==> src/rtl/mem_arbiter_pkg.sv <==
// Shared definitions for the CPU/diagnostics RAM arbiter: state codes,
// default parameters, owner encoding and the latched request record.
package mem_arbiter_pkg;

  localparam logic [1:0] ST_IDLE   = 2'd0;
  localparam logic [1:0] ST_ACCESS = 2'd1;
  localparam logic [1:0] ST_WAIT   = 2'd2;
  localparam logic [1:0] ST_DONE   = 2'd3;

  localparam int unsigned DEF_READ_LATENCY = 1;
  localparam int unsigned DEF_STARVE_LIMIT = 15;

  localparam logic OWNER_CPU  = 1'b0;
  localparam logic OWNER_DIAG = 1'b1;

  typedef struct packed {
    logic        we;
    logic [15:0] addr;
    logic [7:0]  wdata;
  } mem_req_t;

  function automatic logic [7:0] sat_inc8(input logic [7:0] val, input logic [7:0] lim);
    logic [7:0] res;
    if (val >= lim) begin
      res = lim;
    end else begin
      res = val + 8'd1;
    end
    return res;
  endfunction

endpackage

==> src/rtl/mem_arbiter_if.sv <==
// Bundle of the two requester ports, the shared RAM port and the owner flag.
// slave = arbiter side, master = requesters plus RAM model.
interface mem_arbiter_if;

  logic        cpu_halted;
  logic        cpu_req;
  logic        cpu_we;
  logic [15:0] cpu_addr;
  logic [7:0]  cpu_wdata;
  logic        cpu_ack;
  logic [7:0]  cpu_rdata;

  logic        diag_req;
  logic        diag_we;
  logic [15:0] diag_addr;
  logic [7:0]  diag_wdata;
  logic        diag_ack;
  logic [7:0]  diag_rdata;

  logic        ram_cs;
  logic        ram_we;
  logic [15:0] ram_addr;
  logic [7:0]  ram_wdata;
  logic [7:0]  ram_rdata;

  logic        owner;

  modport slave (
    input  cpu_halted, cpu_req, cpu_we, cpu_addr, cpu_wdata,
    output cpu_ack, cpu_rdata,
    input  diag_req, diag_we, diag_addr, diag_wdata,
    output diag_ack, diag_rdata,
    output ram_cs, ram_we, ram_addr, ram_wdata,
    input  ram_rdata,
    output owner
  );

  modport master (
    output cpu_halted, cpu_req, cpu_we, cpu_addr, cpu_wdata,
    input  cpu_ack, cpu_rdata,
    output diag_req, diag_we, diag_addr, diag_wdata,
    input  diag_ack, diag_rdata,
    input  ram_cs, ram_we, ram_addr, ram_wdata,
    output ram_rdata,
    input  owner
  );

endinterface

==> src/rtl/mem_arbiter.sv <==
// Two-requester arbiter for a single-port RAM. CPU has priority, but after
// STARVE_LIMIT consecutive contested CPU wins the diagnostics port is served.
module mem_arbiter
  import mem_arbiter_pkg::*;
#(
  parameter int unsigned READ_LATENCY = DEF_READ_LATENCY,
  parameter int unsigned STARVE_LIMIT = DEF_STARVE_LIMIT
) (
  input logic          fpga_clk,
  input logic          fpga_reset,
  mem_arbiter_if.slave bus
);

  localparam logic [7:0] STARVE_LIM_C = 8'(STARVE_LIMIT);
  localparam logic [1:0] LAT_LAST_C   = 2'(READ_LATENCY - 1);

  logic [1:0]  state_r;
  logic [1:0]  wait_cnt_r;
  logic [7:0]  starve_cnt_r;
  logic        holdoff_r;
  logic        ram_cs_r;
  logic        ram_we_r;
  logic [15:0] ram_addr_r;
  logic [7:0]  ram_wdata_r;
  logic        cpu_ack_r;
  logic        diag_ack_r;
  logic [7:0]  cpu_rdata_r;
  logic [7:0]  diag_rdata_r;
  logic        owner_r;

  logic        cpu_eff_s;
  logic        diag_eff_s;
  logic        contest_s;
  logic        grant_cpu_s;
  logic        grant_diag_s;
  mem_req_t    grant_req_s;

  assign cpu_eff_s  = bus.cpu_req && !bus.cpu_halted;
  assign diag_eff_s = bus.diag_req;
  assign contest_s  = cpu_eff_s && diag_eff_s;

  // Grant decision; holdoff blocks the IDLE cycle right after an ack so a
  // requester that has not yet dropped its req is not served twice.
  always_comb begin
    grant_cpu_s  = 1'b0;
    grant_diag_s = 1'b0;
    if ((state_r == ST_IDLE) && !holdoff_r) begin
      if (contest_s) begin
        if ((starve_cnt_r == STARVE_LIM_C) || bus.cpu_halted) begin
          grant_diag_s = 1'b1;
        end else begin
          grant_cpu_s = 1'b1;
        end
      end else if (cpu_eff_s) begin
        grant_cpu_s = 1'b1;
      end else if (diag_eff_s) begin
        grant_diag_s = 1'b1;
      end else begin
        grant_cpu_s  = 1'b0;
        grant_diag_s = 1'b0;
      end
    end else begin
      grant_cpu_s  = 1'b0;
      grant_diag_s = 1'b0;
    end
  end

  // Winner's request fields, latched into the RAM port registers on grant.
  always_comb begin
    grant_req_s = '{we: bus.cpu_we, addr: bus.cpu_addr, wdata: bus.cpu_wdata};
    if (grant_diag_s) begin
      grant_req_s = '{we: bus.diag_we, addr: bus.diag_addr, wdata: bus.diag_wdata};
    end else begin
      grant_req_s = '{we: bus.cpu_we, addr: bus.cpu_addr, wdata: bus.cpu_wdata};
    end
  end

  // Transaction FSM with registered RAM port, acks, read data and starvation count.
  always_ff @(posedge fpga_clk) begin
    if (fpga_reset) begin
      state_r      <= ST_IDLE;
      wait_cnt_r   <= 2'd0;
      starve_cnt_r <= 8'd0;
      holdoff_r    <= 1'b0;
      ram_cs_r     <= 1'b0;
      ram_we_r     <= 1'b0;
      ram_addr_r   <= 16'h0000;
      ram_wdata_r  <= 8'h00;
      cpu_ack_r    <= 1'b0;
      diag_ack_r   <= 1'b0;
      cpu_rdata_r  <= 8'h00;
      diag_rdata_r <= 8'h00;
      owner_r      <= OWNER_CPU;
    end else begin
      cpu_ack_r  <= 1'b0;
      diag_ack_r <= 1'b0;
      case (state_r)
        ST_IDLE: begin
          holdoff_r <= 1'b0;
          ram_cs_r  <= 1'b0;
          ram_we_r  <= 1'b0;
          if (grant_cpu_s || grant_diag_s) begin
            state_r     <= ST_ACCESS;
            ram_cs_r    <= 1'b1;
            ram_we_r    <= grant_req_s.we;
            ram_addr_r  <= grant_req_s.addr;
            ram_wdata_r <= grant_req_s.wdata;
            owner_r     <= grant_diag_s ? OWNER_DIAG : OWNER_CPU;
            if (grant_diag_s) begin
              starve_cnt_r <= 8'd0;
            end else if (contest_s) begin
              starve_cnt_r <= sat_inc8(starve_cnt_r, STARVE_LIM_C);
            end else begin
              starve_cnt_r <= starve_cnt_r;
            end
          end else begin
            state_r <= ST_IDLE;
          end
        end
        ST_ACCESS: begin
          ram_we_r <= 1'b0;
          // ram_we_r still holds the latched direction during ACCESS
          if (ram_we_r) begin
            state_r    <= ST_DONE;
            ram_cs_r   <= 1'b0;
            cpu_ack_r  <= (owner_r == OWNER_CPU);
            diag_ack_r <= (owner_r == OWNER_DIAG);
          end else begin
            state_r    <= ST_WAIT;
            wait_cnt_r <= 2'd0;
          end
        end
        ST_WAIT: begin
          if (wait_cnt_r == LAT_LAST_C) begin
            state_r    <= ST_DONE;
            ram_cs_r   <= 1'b0;
            cpu_ack_r  <= (owner_r == OWNER_CPU);
            diag_ack_r <= (owner_r == OWNER_DIAG);
            if (owner_r == OWNER_DIAG) begin
              diag_rdata_r <= bus.ram_rdata;
            end else begin
              cpu_rdata_r <= bus.ram_rdata;
            end
          end else begin
            wait_cnt_r <= wait_cnt_r + 2'd1;
          end
        end
        ST_DONE: begin
          state_r   <= ST_IDLE;
          holdoff_r <= 1'b1;
        end
        default: begin
          state_r  <= ST_IDLE;
          ram_cs_r <= 1'b0;
          ram_we_r <= 1'b0;
        end
      endcase
    end
  end

  assign bus.ram_cs     = ram_cs_r;
  assign bus.ram_we     = ram_we_r;
  assign bus.ram_addr   = ram_addr_r;
  assign bus.ram_wdata  = ram_wdata_r;
  assign bus.cpu_ack    = cpu_ack_r;
  assign bus.diag_ack   = diag_ack_r;
  assign bus.cpu_rdata  = cpu_rdata_r;
  assign bus.diag_rdata = diag_rdata_r;
  assign bus.owner      = owner_r;

endmodule

==> src/flat_wrapper.sv <==
// flat-port wrapper written by rule: the top's interface ports become plain ports
module mem_arbiter_flat import mem_arbiter_pkg::*;
#(
  parameter int unsigned READ_LATENCY = DEF_READ_LATENCY,
  parameter int unsigned STARVE_LIMIT = DEF_STARVE_LIMIT
)
  (fpga_clk, fpga_reset, bus_cpu_halted, bus_cpu_req, bus_cpu_we, bus_cpu_addr, bus_cpu_wdata, bus_cpu_ack, bus_cpu_rdata, bus_diag_req, bus_diag_we, bus_diag_addr, bus_diag_wdata, bus_diag_ack, bus_diag_rdata, bus_ram_cs, bus_ram_we, bus_ram_addr, bus_ram_wdata, bus_ram_rdata, bus_owner);
  mem_arbiter_if bus_i ();
  input logic fpga_clk;
  input logic fpga_reset;
  input wire logic [$bits(bus_i.cpu_halted)-1:0] bus_cpu_halted;
  input wire logic [$bits(bus_i.cpu_req)-1:0] bus_cpu_req;
  input wire logic [$bits(bus_i.cpu_we)-1:0] bus_cpu_we;
  input wire logic [$bits(bus_i.cpu_addr)-1:0] bus_cpu_addr;
  input wire logic [$bits(bus_i.cpu_wdata)-1:0] bus_cpu_wdata;
  output wire logic [$bits(bus_i.cpu_ack)-1:0] bus_cpu_ack;
  output wire logic [$bits(bus_i.cpu_rdata)-1:0] bus_cpu_rdata;
  input wire logic [$bits(bus_i.diag_req)-1:0] bus_diag_req;
  input wire logic [$bits(bus_i.diag_we)-1:0] bus_diag_we;
  input wire logic [$bits(bus_i.diag_addr)-1:0] bus_diag_addr;
  input wire logic [$bits(bus_i.diag_wdata)-1:0] bus_diag_wdata;
  output wire logic [$bits(bus_i.diag_ack)-1:0] bus_diag_ack;
  output wire logic [$bits(bus_i.diag_rdata)-1:0] bus_diag_rdata;
  output wire logic [$bits(bus_i.ram_cs)-1:0] bus_ram_cs;
  output wire logic [$bits(bus_i.ram_we)-1:0] bus_ram_we;
  output wire logic [$bits(bus_i.ram_addr)-1:0] bus_ram_addr;
  output wire logic [$bits(bus_i.ram_wdata)-1:0] bus_ram_wdata;
  input wire logic [$bits(bus_i.ram_rdata)-1:0] bus_ram_rdata;
  output wire logic [$bits(bus_i.owner)-1:0] bus_owner;
  assign bus_i.cpu_halted = bus_cpu_halted;
  assign bus_i.cpu_req = bus_cpu_req;
  assign bus_i.cpu_we = bus_cpu_we;
  assign bus_i.cpu_addr = bus_cpu_addr;
  assign bus_i.cpu_wdata = bus_cpu_wdata;
  assign bus_cpu_ack = bus_i.cpu_ack;
  assign bus_cpu_rdata = bus_i.cpu_rdata;
  assign bus_i.diag_req = bus_diag_req;
  assign bus_i.diag_we = bus_diag_we;
  assign bus_i.diag_addr = bus_diag_addr;
  assign bus_i.diag_wdata = bus_diag_wdata;
  assign bus_diag_ack = bus_i.diag_ack;
  assign bus_diag_rdata = bus_i.diag_rdata;
  assign bus_ram_cs = bus_i.ram_cs;
  assign bus_ram_we = bus_i.ram_we;
  assign bus_ram_addr = bus_i.ram_addr;
  assign bus_ram_wdata = bus_i.ram_wdata;
  assign bus_i.ram_rdata = bus_ram_rdata;
  assign bus_owner = bus_i.owner;
  mem_arbiter #(.READ_LATENCY(READ_LATENCY), .STARVE_LIMIT(STARVE_LIMIT)) u_core (.fpga_clk(fpga_clk), .fpga_reset(fpga_reset), .bus(bus_i));
endmodule
==> config.mk <==
export PLATFORM = asap7
export DESIGN_NAME = mem_arbiter_flat
export DESIGN_NICKNAME = d
export VERILOG_FILES = /design/src/rtl/mem_arbiter_pkg.sv /design/src/rtl/mem_arbiter_if.sv /design/src/rtl/mem_arbiter.sv /design/src/flat_wrapper.sv
export SDC_FILE = /design/constraint.sdc
export NUM_CORES = 1
export LEC_CHECK = 0
export ABC_AREA = 1
export BUFFER_PORTS_ARGS = -buffer_cell BUFx2_ASAP7_75t_R
export CAP_MARGIN = 20
export CORE_MARGIN = 0.75
export CORE_UTILIZATION = 40
export CORNER = BC
export CTS_CLUSTER_DIAMETER = 10
export CTS_CLUSTER_SIZE = 28
export DETAILED_ROUTE_END_ITERATION = 6
export PLACE_DENSITY = 0.7
export SKIP_CTS_REPAIR_TIMING = 1
export SYNTH_ARGS = -nofsm -noshare
export SYNTH_HDL_FRONTEND = slang
export SYNTH_SLANG_ARGS = --single-unit
==> constraint.sdc <==
# times in ps, capacitances in fF
create_clock -name fpga_clk -period 578 [get_ports fpga_clk]
set_input_delay 28.9 -clock fpga_clk [delete_from_list [all_inputs] [get_ports fpga_clk]]
set_output_delay 28.9 -clock fpga_clk [all_outputs]
set_load 2 [all_outputs]
==> impl_metrics.py, run 1 <==
metrics = {
    "floorplan": {
        "dieArea_um2": 150,
        "std_cell_rows": 39,
        "die_h_um": 12.2,
        "io_pins": 108,
        "core_um2": 113,
        "start_util_pct": 41.0,
        "die_w_um": 12.2,
    },
    "worst_setup_path": {
        "path_cells": "NAND2x2 -> NOR2x2 -> NAND2x2 -> NOR2x2 -> NAND2x1 -> OAI21x1 -> AOI21x1",
        "crit_family": "simple AND/OR/NAND/NOR gates",
        "cp_max_fo": 27,
        "start_kind": "flop",
        "cp-startpoint": "u_core.state_r[1]$_SDFFE_PP0P_",
        "r2r-start": "u_core.state_r[1]$_SDFFE_PP0P_",
        "cp_slowest_stage_delay_ps": 80,
        "required_ps": 612,
        "crit_arrival_ps": 315,
        "critical_path.endpoint_type": "flop",
        "crit_type": "flop to flop",
        "worst-path-buf-inv": 0,
        "critical_path.slowest_cell": "NAND2x2",
    },
    "timing": {
        "hold_violations": 0,
        "layout_worst_path_cycle_share_pct": 48.7,
        "slew_viol_final": 0,
        "fin_crit_ps": 282,
        "worstMarginPinSlew_ps": 228,
        "fmaxAchievable_mhz": 3550,
        "holdWs_ps": 6.31,
        "slew_headroom_pct": 28.8,
        "skew_ps": 2.99,
        "rsz0062_at_grt": "false",
        "setup_violations": 0,
        "tns_ps": 0,
        "layout_setup_ws_ps": 296,
    },
    "clocking": {
        "cts_root_buf": "BUFx4",
        "cts_buffers": 5,
        "cts_tree": "built",
        "cts_max_level": 2,
        "clk_path_buf_depth": 2,
        "clock_latency_ps": 44,
        "clock-sinks": 54,
        "cts.clk_slew.worst_paths_ps": 23,
    },
    "routing": {
        "drt_pre_antenna_iters": 2,
        "vias": 3409,
        "wl_per_cell_um": 1.61,
        "antenna_left": 0,
        "drc_errors": 0,
        "drt-vias-per-instance": 5.93,
        "drtIter0Drc": 38,
        "drt_wl_total_um": 925,
    },
    "run_status": {
        "status": "complete, no violations",
    },
    "cells_and_area": {
        "fillers": 606,
        "drive_above_1_share_pct": 31.8,
        "diodes": 0,
        "layout.nets": 559,
        "final_cell_count_no_fill": 575,
        "final-seq-area_um2": 15.7,
        "syn2layout_area_growth_pct": 21.9,
        "multi_input_area_um2": 23.6,
    },
    "yosys": {
        "synth_cell_types": 21,
        "yosysSeqAreaShare_pct": 34.1,
        "synthesis.nets": 457,
        "synth_area_per_cell_um2": 0.117,
        "netlist.area_leader.share_pct": 34.1,
        "netlist_area_um2": 46.1,
        "post-synth-top-count-cell": "INVx1",
        "synth.area.top_cells": "DFFHQNx1, AOI21x1, INVx1",
        "ys_ff_latch": 54,
        "async_reset_ff_share_pct": 0,
        "yosys-top-cells-count": "INVx1, AOI21x1, DFFHQNx1",
        "netlist_instances": 394,
        "synth_top_area_cell": "DFFHQNx1",
        "yosysWarnings": 1,
        "ys.flop_type": "DFFHQNx1",
    },
    "power": {
        "vdd_drop_max_mv": 2.96,
        "power_mw": 0.402,
        "leakage_nw": 29.9,
        "power.density_mw_per_mm2": 7140,
    },
    "global_routing": {
        "grt_first_pass_wirelength_um": 1540,
        "grt_max_degree": 46,
        "grt_usage_pct": 7.73,
        "grt_pass1_vias": 3565,
        "gr-total-overflow": 0,
    },
    "run": {
        "drv_cap": 0,
    },
    "placement": {
        "dp_worst_setup_slack_ps": 298,
        "dp_hpwl_um": 693,
        "gp_congestion": 0.548,
        "port_buffers": 107,
        "dp.cells": 557,
    },
    "worst_hold_path": {
        "holdCritStartpoint": "bus_diag_we",
        "hp-class": "primary input to flop",
    },
}
[kinds of logic (layout without fill, tap and decap cells)]
kind of cell	count (synthesis)	count (layout)	share of synthesized area [%]
XOR/XNOR	1	1	0.348
buffers and inverters	131	234	14.7
AND/OR/NAND/NOR	64	64	16.8
AO/OA/AOI/OAI	144	144	34.0
flip-flops	54	54	34.1
[final timing paths]
check / to / slack, ps / cells after the start
hold / removal: u_core.bus.ram_we$_SDFFE_PP0P_ / 6 / 5
hold reg to reg: u_core.bus.cpu_ack$_SDFF_PP0_ / 44 / 1
setup reg to reg: u_core.bus.ram_we$_SDFFE_PP0P_ / 296 / 7
setup / recovery: u_core.bus.ram_we$_SDFFE_PP0P_ / 296 / 7
[metal layers]
metal	vias to the layer above	GRT usage, %	wire, um
M6	0	0	0
M7	-	0	0
M1	1433	-	-
M5	0	1.91	36
M4	60	3.40	89
M2	1736	15.9	345
M3	180	16.3	454
[power breakdown]
part | internal (mW) | switching (mW)
clock network | 0.0271 | 0.0465
registers | 0.165 | 0.0113
logic | 0.0621 | 0.0899
[sequential cells by signal (all words and copies together) (netlist names)]
| register | flops |
|---|---|
| u_core.state_r | 2 |
| u_core.bus.ram_we | 1 |
| u_core.bus.owner | 1 |
| u_core.bus.diag_rdata | 8 |
| u_core.holdoff_r | 1 |
| u_core.bus.diag_ack | 1 |
| u_core.bus.ram_addr | 16 |
| u_core.bus.ram_cs | 1 |
| u_core.bus.cpu_rdata | 8 |
| u_core.bus.cpu_ack | 1 |
| u_core.starve_cnt_r | 4 |
| u_core.bus.ram_wdata | 8 |
| u_core.wait_cnt_r | 2 |
[placed cells by master (no fill, tap or decap), drive strengths merged]
| master | n |
|---|---|
| OAI21 | 27 |
| AND4 | 1 |
| NAND2 | 15 |
| BUF | 126 |
| OA211 | 1 |
| DFFHQN | 54 |
| AO21 | 29 |
| AND3 | 6 |
| AND2 | 4 |
| OR4 | 1 |
| AOI21 | 69 |
| NOR2 | 13 |
| XOR2 | 1 |
| NOR3 | 24 |
| OA21 | 18 |
| INV | 108 |
[cell type report]
| type | count | share of cell area (%) |
|---|---|---|
| multi-input combinational | 209 | 41.9 |
| sequential | 54 | 28.0 |
| timing repair buffer | 120 | 16.4 |
| inverter | 106 | 8.24 |
| tap | 78 | 4.04 |
| clock buffer | 6 | 1.11 |
| clock inverter | 2 | 0.259 |
[worst register-to-register path: cells and delay by family, from the launching register on]
kind	cells	stage delay [ps]
AND/OR/NAND/NOR	5	194
AO/OA/AOI/OAI	2	21
flip-flops	1	58
[through the flow]
stage | utilization (%) | instance area, um2
final | 49.9 | 56.2
after global routing | 49.9 | 56.2
after CTS | 49.1 | 55.2
after detailed placement | 48.4 | 54.5
after global placement | 48.0 | 54.0
after floorplan | - | 46.1
(Power assumes the default switching activity.)
==> run 2: changes to the inputs <==
Settings changed: ABC_AREA 1 to 0, PLACE_DENSITY 0.7 to 0.72.
Clock period 578 ps to 288 ps, I/O delays scaled along.
==> impl_metrics.py, run 2 <==
metrics = {
    "clocking": {
        "cts_tree": "built",
        "clock-sinks": 54,
        "cts.clk_slew.worst_paths_ps": 37,
        "cts_root_buf": "BUFx2",
        "clk_path_buf_depth": 2,
        "cts_max_level": 2,
        "clock_latency_ps": 43,
        "cts_buffers": 5,
    },
    "routing": {
        "vias": 3117,
        "drt-vias-per-instance": 6.02,
        "drt_pre_antenna_iters": 3,
        "drt_wl_total_um": 801,
        "antenna_left": 0,
        "wl_per_cell_um": 1.55,
        "drtIter0Drc": 39,
        "drc_errors": 0,
    },
    "worst_setup_path": {
        "start_kind": "flop",
        "crit_type": "flop to flop",
        "r2r-start": "u_core.starve_cnt_r[0]$_SDFFE_PP0P_",
        "worstSetupEndpoint": "u_core.bus.ram_we$_SDFFE_PP0P_",
        "cp-startpoint": "u_core.starve_cnt_r[0]$_SDFFE_PP0P_",
        "required_ps": 335,
        "regToRegEndpoint": "u_core.bus.ram_we$_SDFFE_PP0P_",
        "crit_family": "simple AND/OR/NAND/NOR gates",
        "cp_max_fo": 27,
        "worst-path-buf-inv": 1,
        "path_cells": "OR4x1 -> NAND3x2 -> NAND2x2 -> AO221x2 -> BUFx2",
        "critical_path.endpoint_type": "flop",
        "path_depth": 5,
        "reg2reg_depth": 5,
        "critical_path.slowest_cell": "DFFHQNx1",
        "cp_slowest_stage_delay_ps": 53,
        "r2r_setup_slack_ps": 57,
        "crit_arrival_ps": 278,
    },
    "yosys": {
        "synthesis.nets": 376,
        "netlist_instances": 313,
        "synth_cell_types": 30,
        "async_reset_ff_share_pct": 0,
        "yosysSeqAreaShare_pct": 40.5,
        "synth.area.top_cells": "DFFHQNx1, OA21x2, AO21x1",
        "netlist.area_leader.share_pct": 40.5,
        "ys.flop_type": "DFFHQNx1",
        "yosys-top-cells-count": "DFFHQNx1, INVx1, OA21x2",
        "netlist_area_um2": 38.9,
        "post-synth-top-count-cell": "DFFHQNx1",
        "yosysWarnings": 1,
        "synth_top_area_cell": "DFFHQNx1",
        "synth_area_per_cell_um2": 0.124,
        "ys_ff_latch": 54,
    },
    "floorplan": {
        "start_util_pct": 40.7,
        "die_w_um": 11.4,
        "core_um2": 95.5,
        "die_h_um": 11.4,
        "dieArea_um2": 129,
        "io_pins": 108,
        "std_cell_rows": 36,
    },
    "global_routing": {
        "grt_usage_pct": 7.38,
        "grt_first_pass_wirelength_um": 1230,
        "grt_max_degree": 44,
        "gr-total-overflow": 0,
        "grt_pass1_vias": 2845,
    },
    "placement": {
        "dp_hpwl_um": 555,
        "dp_worst_setup_slack_ps": 63.2,
        "port_buffers": 107,
        "gp_congestion": 0.535,
    },
    "timing": {
        "rsz0062_at_grt": "false",
        "fmaxAchievable_mhz": 4330,
        "slew_viol_final": 0,
        "slew_headroom_pct": 59.3,
        "holdWs_ps": 2.39,
        "skew_ps": 4.78,
        "layout_setup_ws_ps": 57.2,
        "setup_violations": 0,
        "fin_crit_ps": 231,
        "hold_violations": 0,
        "worstMarginPinSlew_ps": 130,
        "tns_ps": 0,
        "layout_worst_path_cycle_share_pct": 80.1,
    },
    "cells_and_area": {
        "final_common_cell": "BUFx2",
        "multi_input_area_um2": 18.4,
        "diodes": 0,
        "largest_reg_flops": 16,
        "fillers": 521,
        "utilization_pct": 52.7,
        "final-seq-area_um2": 15.7,
        "final_cell_mix": "BUFx2, DFFHQNx1, INVx1, OA21x2, AO21x1",
        "drive_above_1_share_pct": 55.4,
        "layout.nets": 508,
        "syn2layout_area_growth_pct": 29.5,
    },
    "worst_hold_path": {
        "hp-class": "primary input to flop",
    },
    "power": {
        "leakage_nw": 30.5,
        "power.density_mw_per_mm2": 22700,
        "vdd_drop_max_mv": 6.41,
        "power_mw": 1.14,
    },
    "run": {
        "drv_cap": 0,
    },
    "run_status": {
        "status": "complete, no violations",
    },
}
[run 2: changes by cell type in the layout (fill, tap and decap cells not counted), sizes merged, moves of 6 or more]
cell / previous run / this run
OA211: 1 / 17
NOR3: 24 / 0
OAI21: 27 / 2
NOR2: 13 / 2
OA21: 18 / 53
AOI21: 69 / 2
BUF: 126 / 155
NAND2: 15 / 21
AND3: 6 / 28
INV: 108 / 55
[run 2: final cells by class]
cell class / count / share of cell area, %
repair buffers: 148 / 21.5
clock buffers: 7 / 1.74
flip-flops and latches: 54 / 31.3
multi-input cells: 182 / 36.5
inverters: 54 / 4.72
clock inverters: 1 / 0.145
well taps: 72 / 4.17
[run 2: through the flow]
step / cell area, um2 / std cells
floorplan: 38.9 / 313
global placement: 46.5 / 470
global route: 50.3 / 518
detailed placement: 46.5 / 470
CTS: 47.4 / 478
finish: 50.3 / 518
[run 2: per-layer routing]
| layer | global-route usage, % | vias to the layer above | part of all wire, % | wire length [um] |
|---|---|---|---|---|
| M1 | - | 1301 | - | - |
| M2 | 16.3 | 1550 | 39 | 310 |
| M3 | 13.3 | 229 | 43 | 347 |
| M4 | 4.86 | 37 | 15 | 119 |
| M5 | 1.96 | 0 | 3.0 | 24 |
| M6 | 0 | 0 | 0 | 0 |
| M7 | 0 | - | 0 | 0 |
[run 2: where the power goes]
| group | internal (mW) | leakage, nW | switching, mW |
|---|---|---|---|
| combinational | 0.272 | 21.0 | 0.256 |
| sequential | 0.405 | 8.77 | 0.0405 |
| clock | 0.0769 | 0.766 | 0.0914 |
| total | 0.755 | 30.5 | 0.388 |
[run 2: cell families (layout without fill, tap and decap cells)]
family	Yosys count	after routing	synth area share [%]
AOI/OAI and AO/OA	106	106	27.9
adders and majority gates	1	1	0.338
and+or+nand+nor	74	74	18.6
DFF	54	54	40.5
buffers and inverters	77	210	12.3
xor gates and xnor gates	1	1	0.413
[run 2: worst register-to-register path: stages (launching register included)]
cell and delay (ps):
DFFHQNx1 53, OR4x1 36, NAND3x2 43, NAND2x2 47, AO221x2 41, BUFx2 14
[run 2: worst min-delay path by stage]
stage,from,end,slack [ps],cells after the start
floorplan,bus_ram_rdata[0],u_core.bus.cpu_rdata[0]$_SDFFE_PP0P_,25,1
global placement,fpga_reset,u_core.state_r[0]$_SDFFE_PP0P_,31,2
detailed placement,fpga_reset,u_core.state_r[0]$_SDFFE_PP0P_,31,2
CTS,fpga_reset,u_core.state_r[0]$_SDFFE_PP0P_,-18,2
global route,bus_ram_rdata[4],u_core.bus.diag_rdata[4]$_SDFFE_PP0P_,0.3,3
finish,fpga_reset,u_core.starve_cnt_r[3]$_SDFFE_PP0P_,2,4
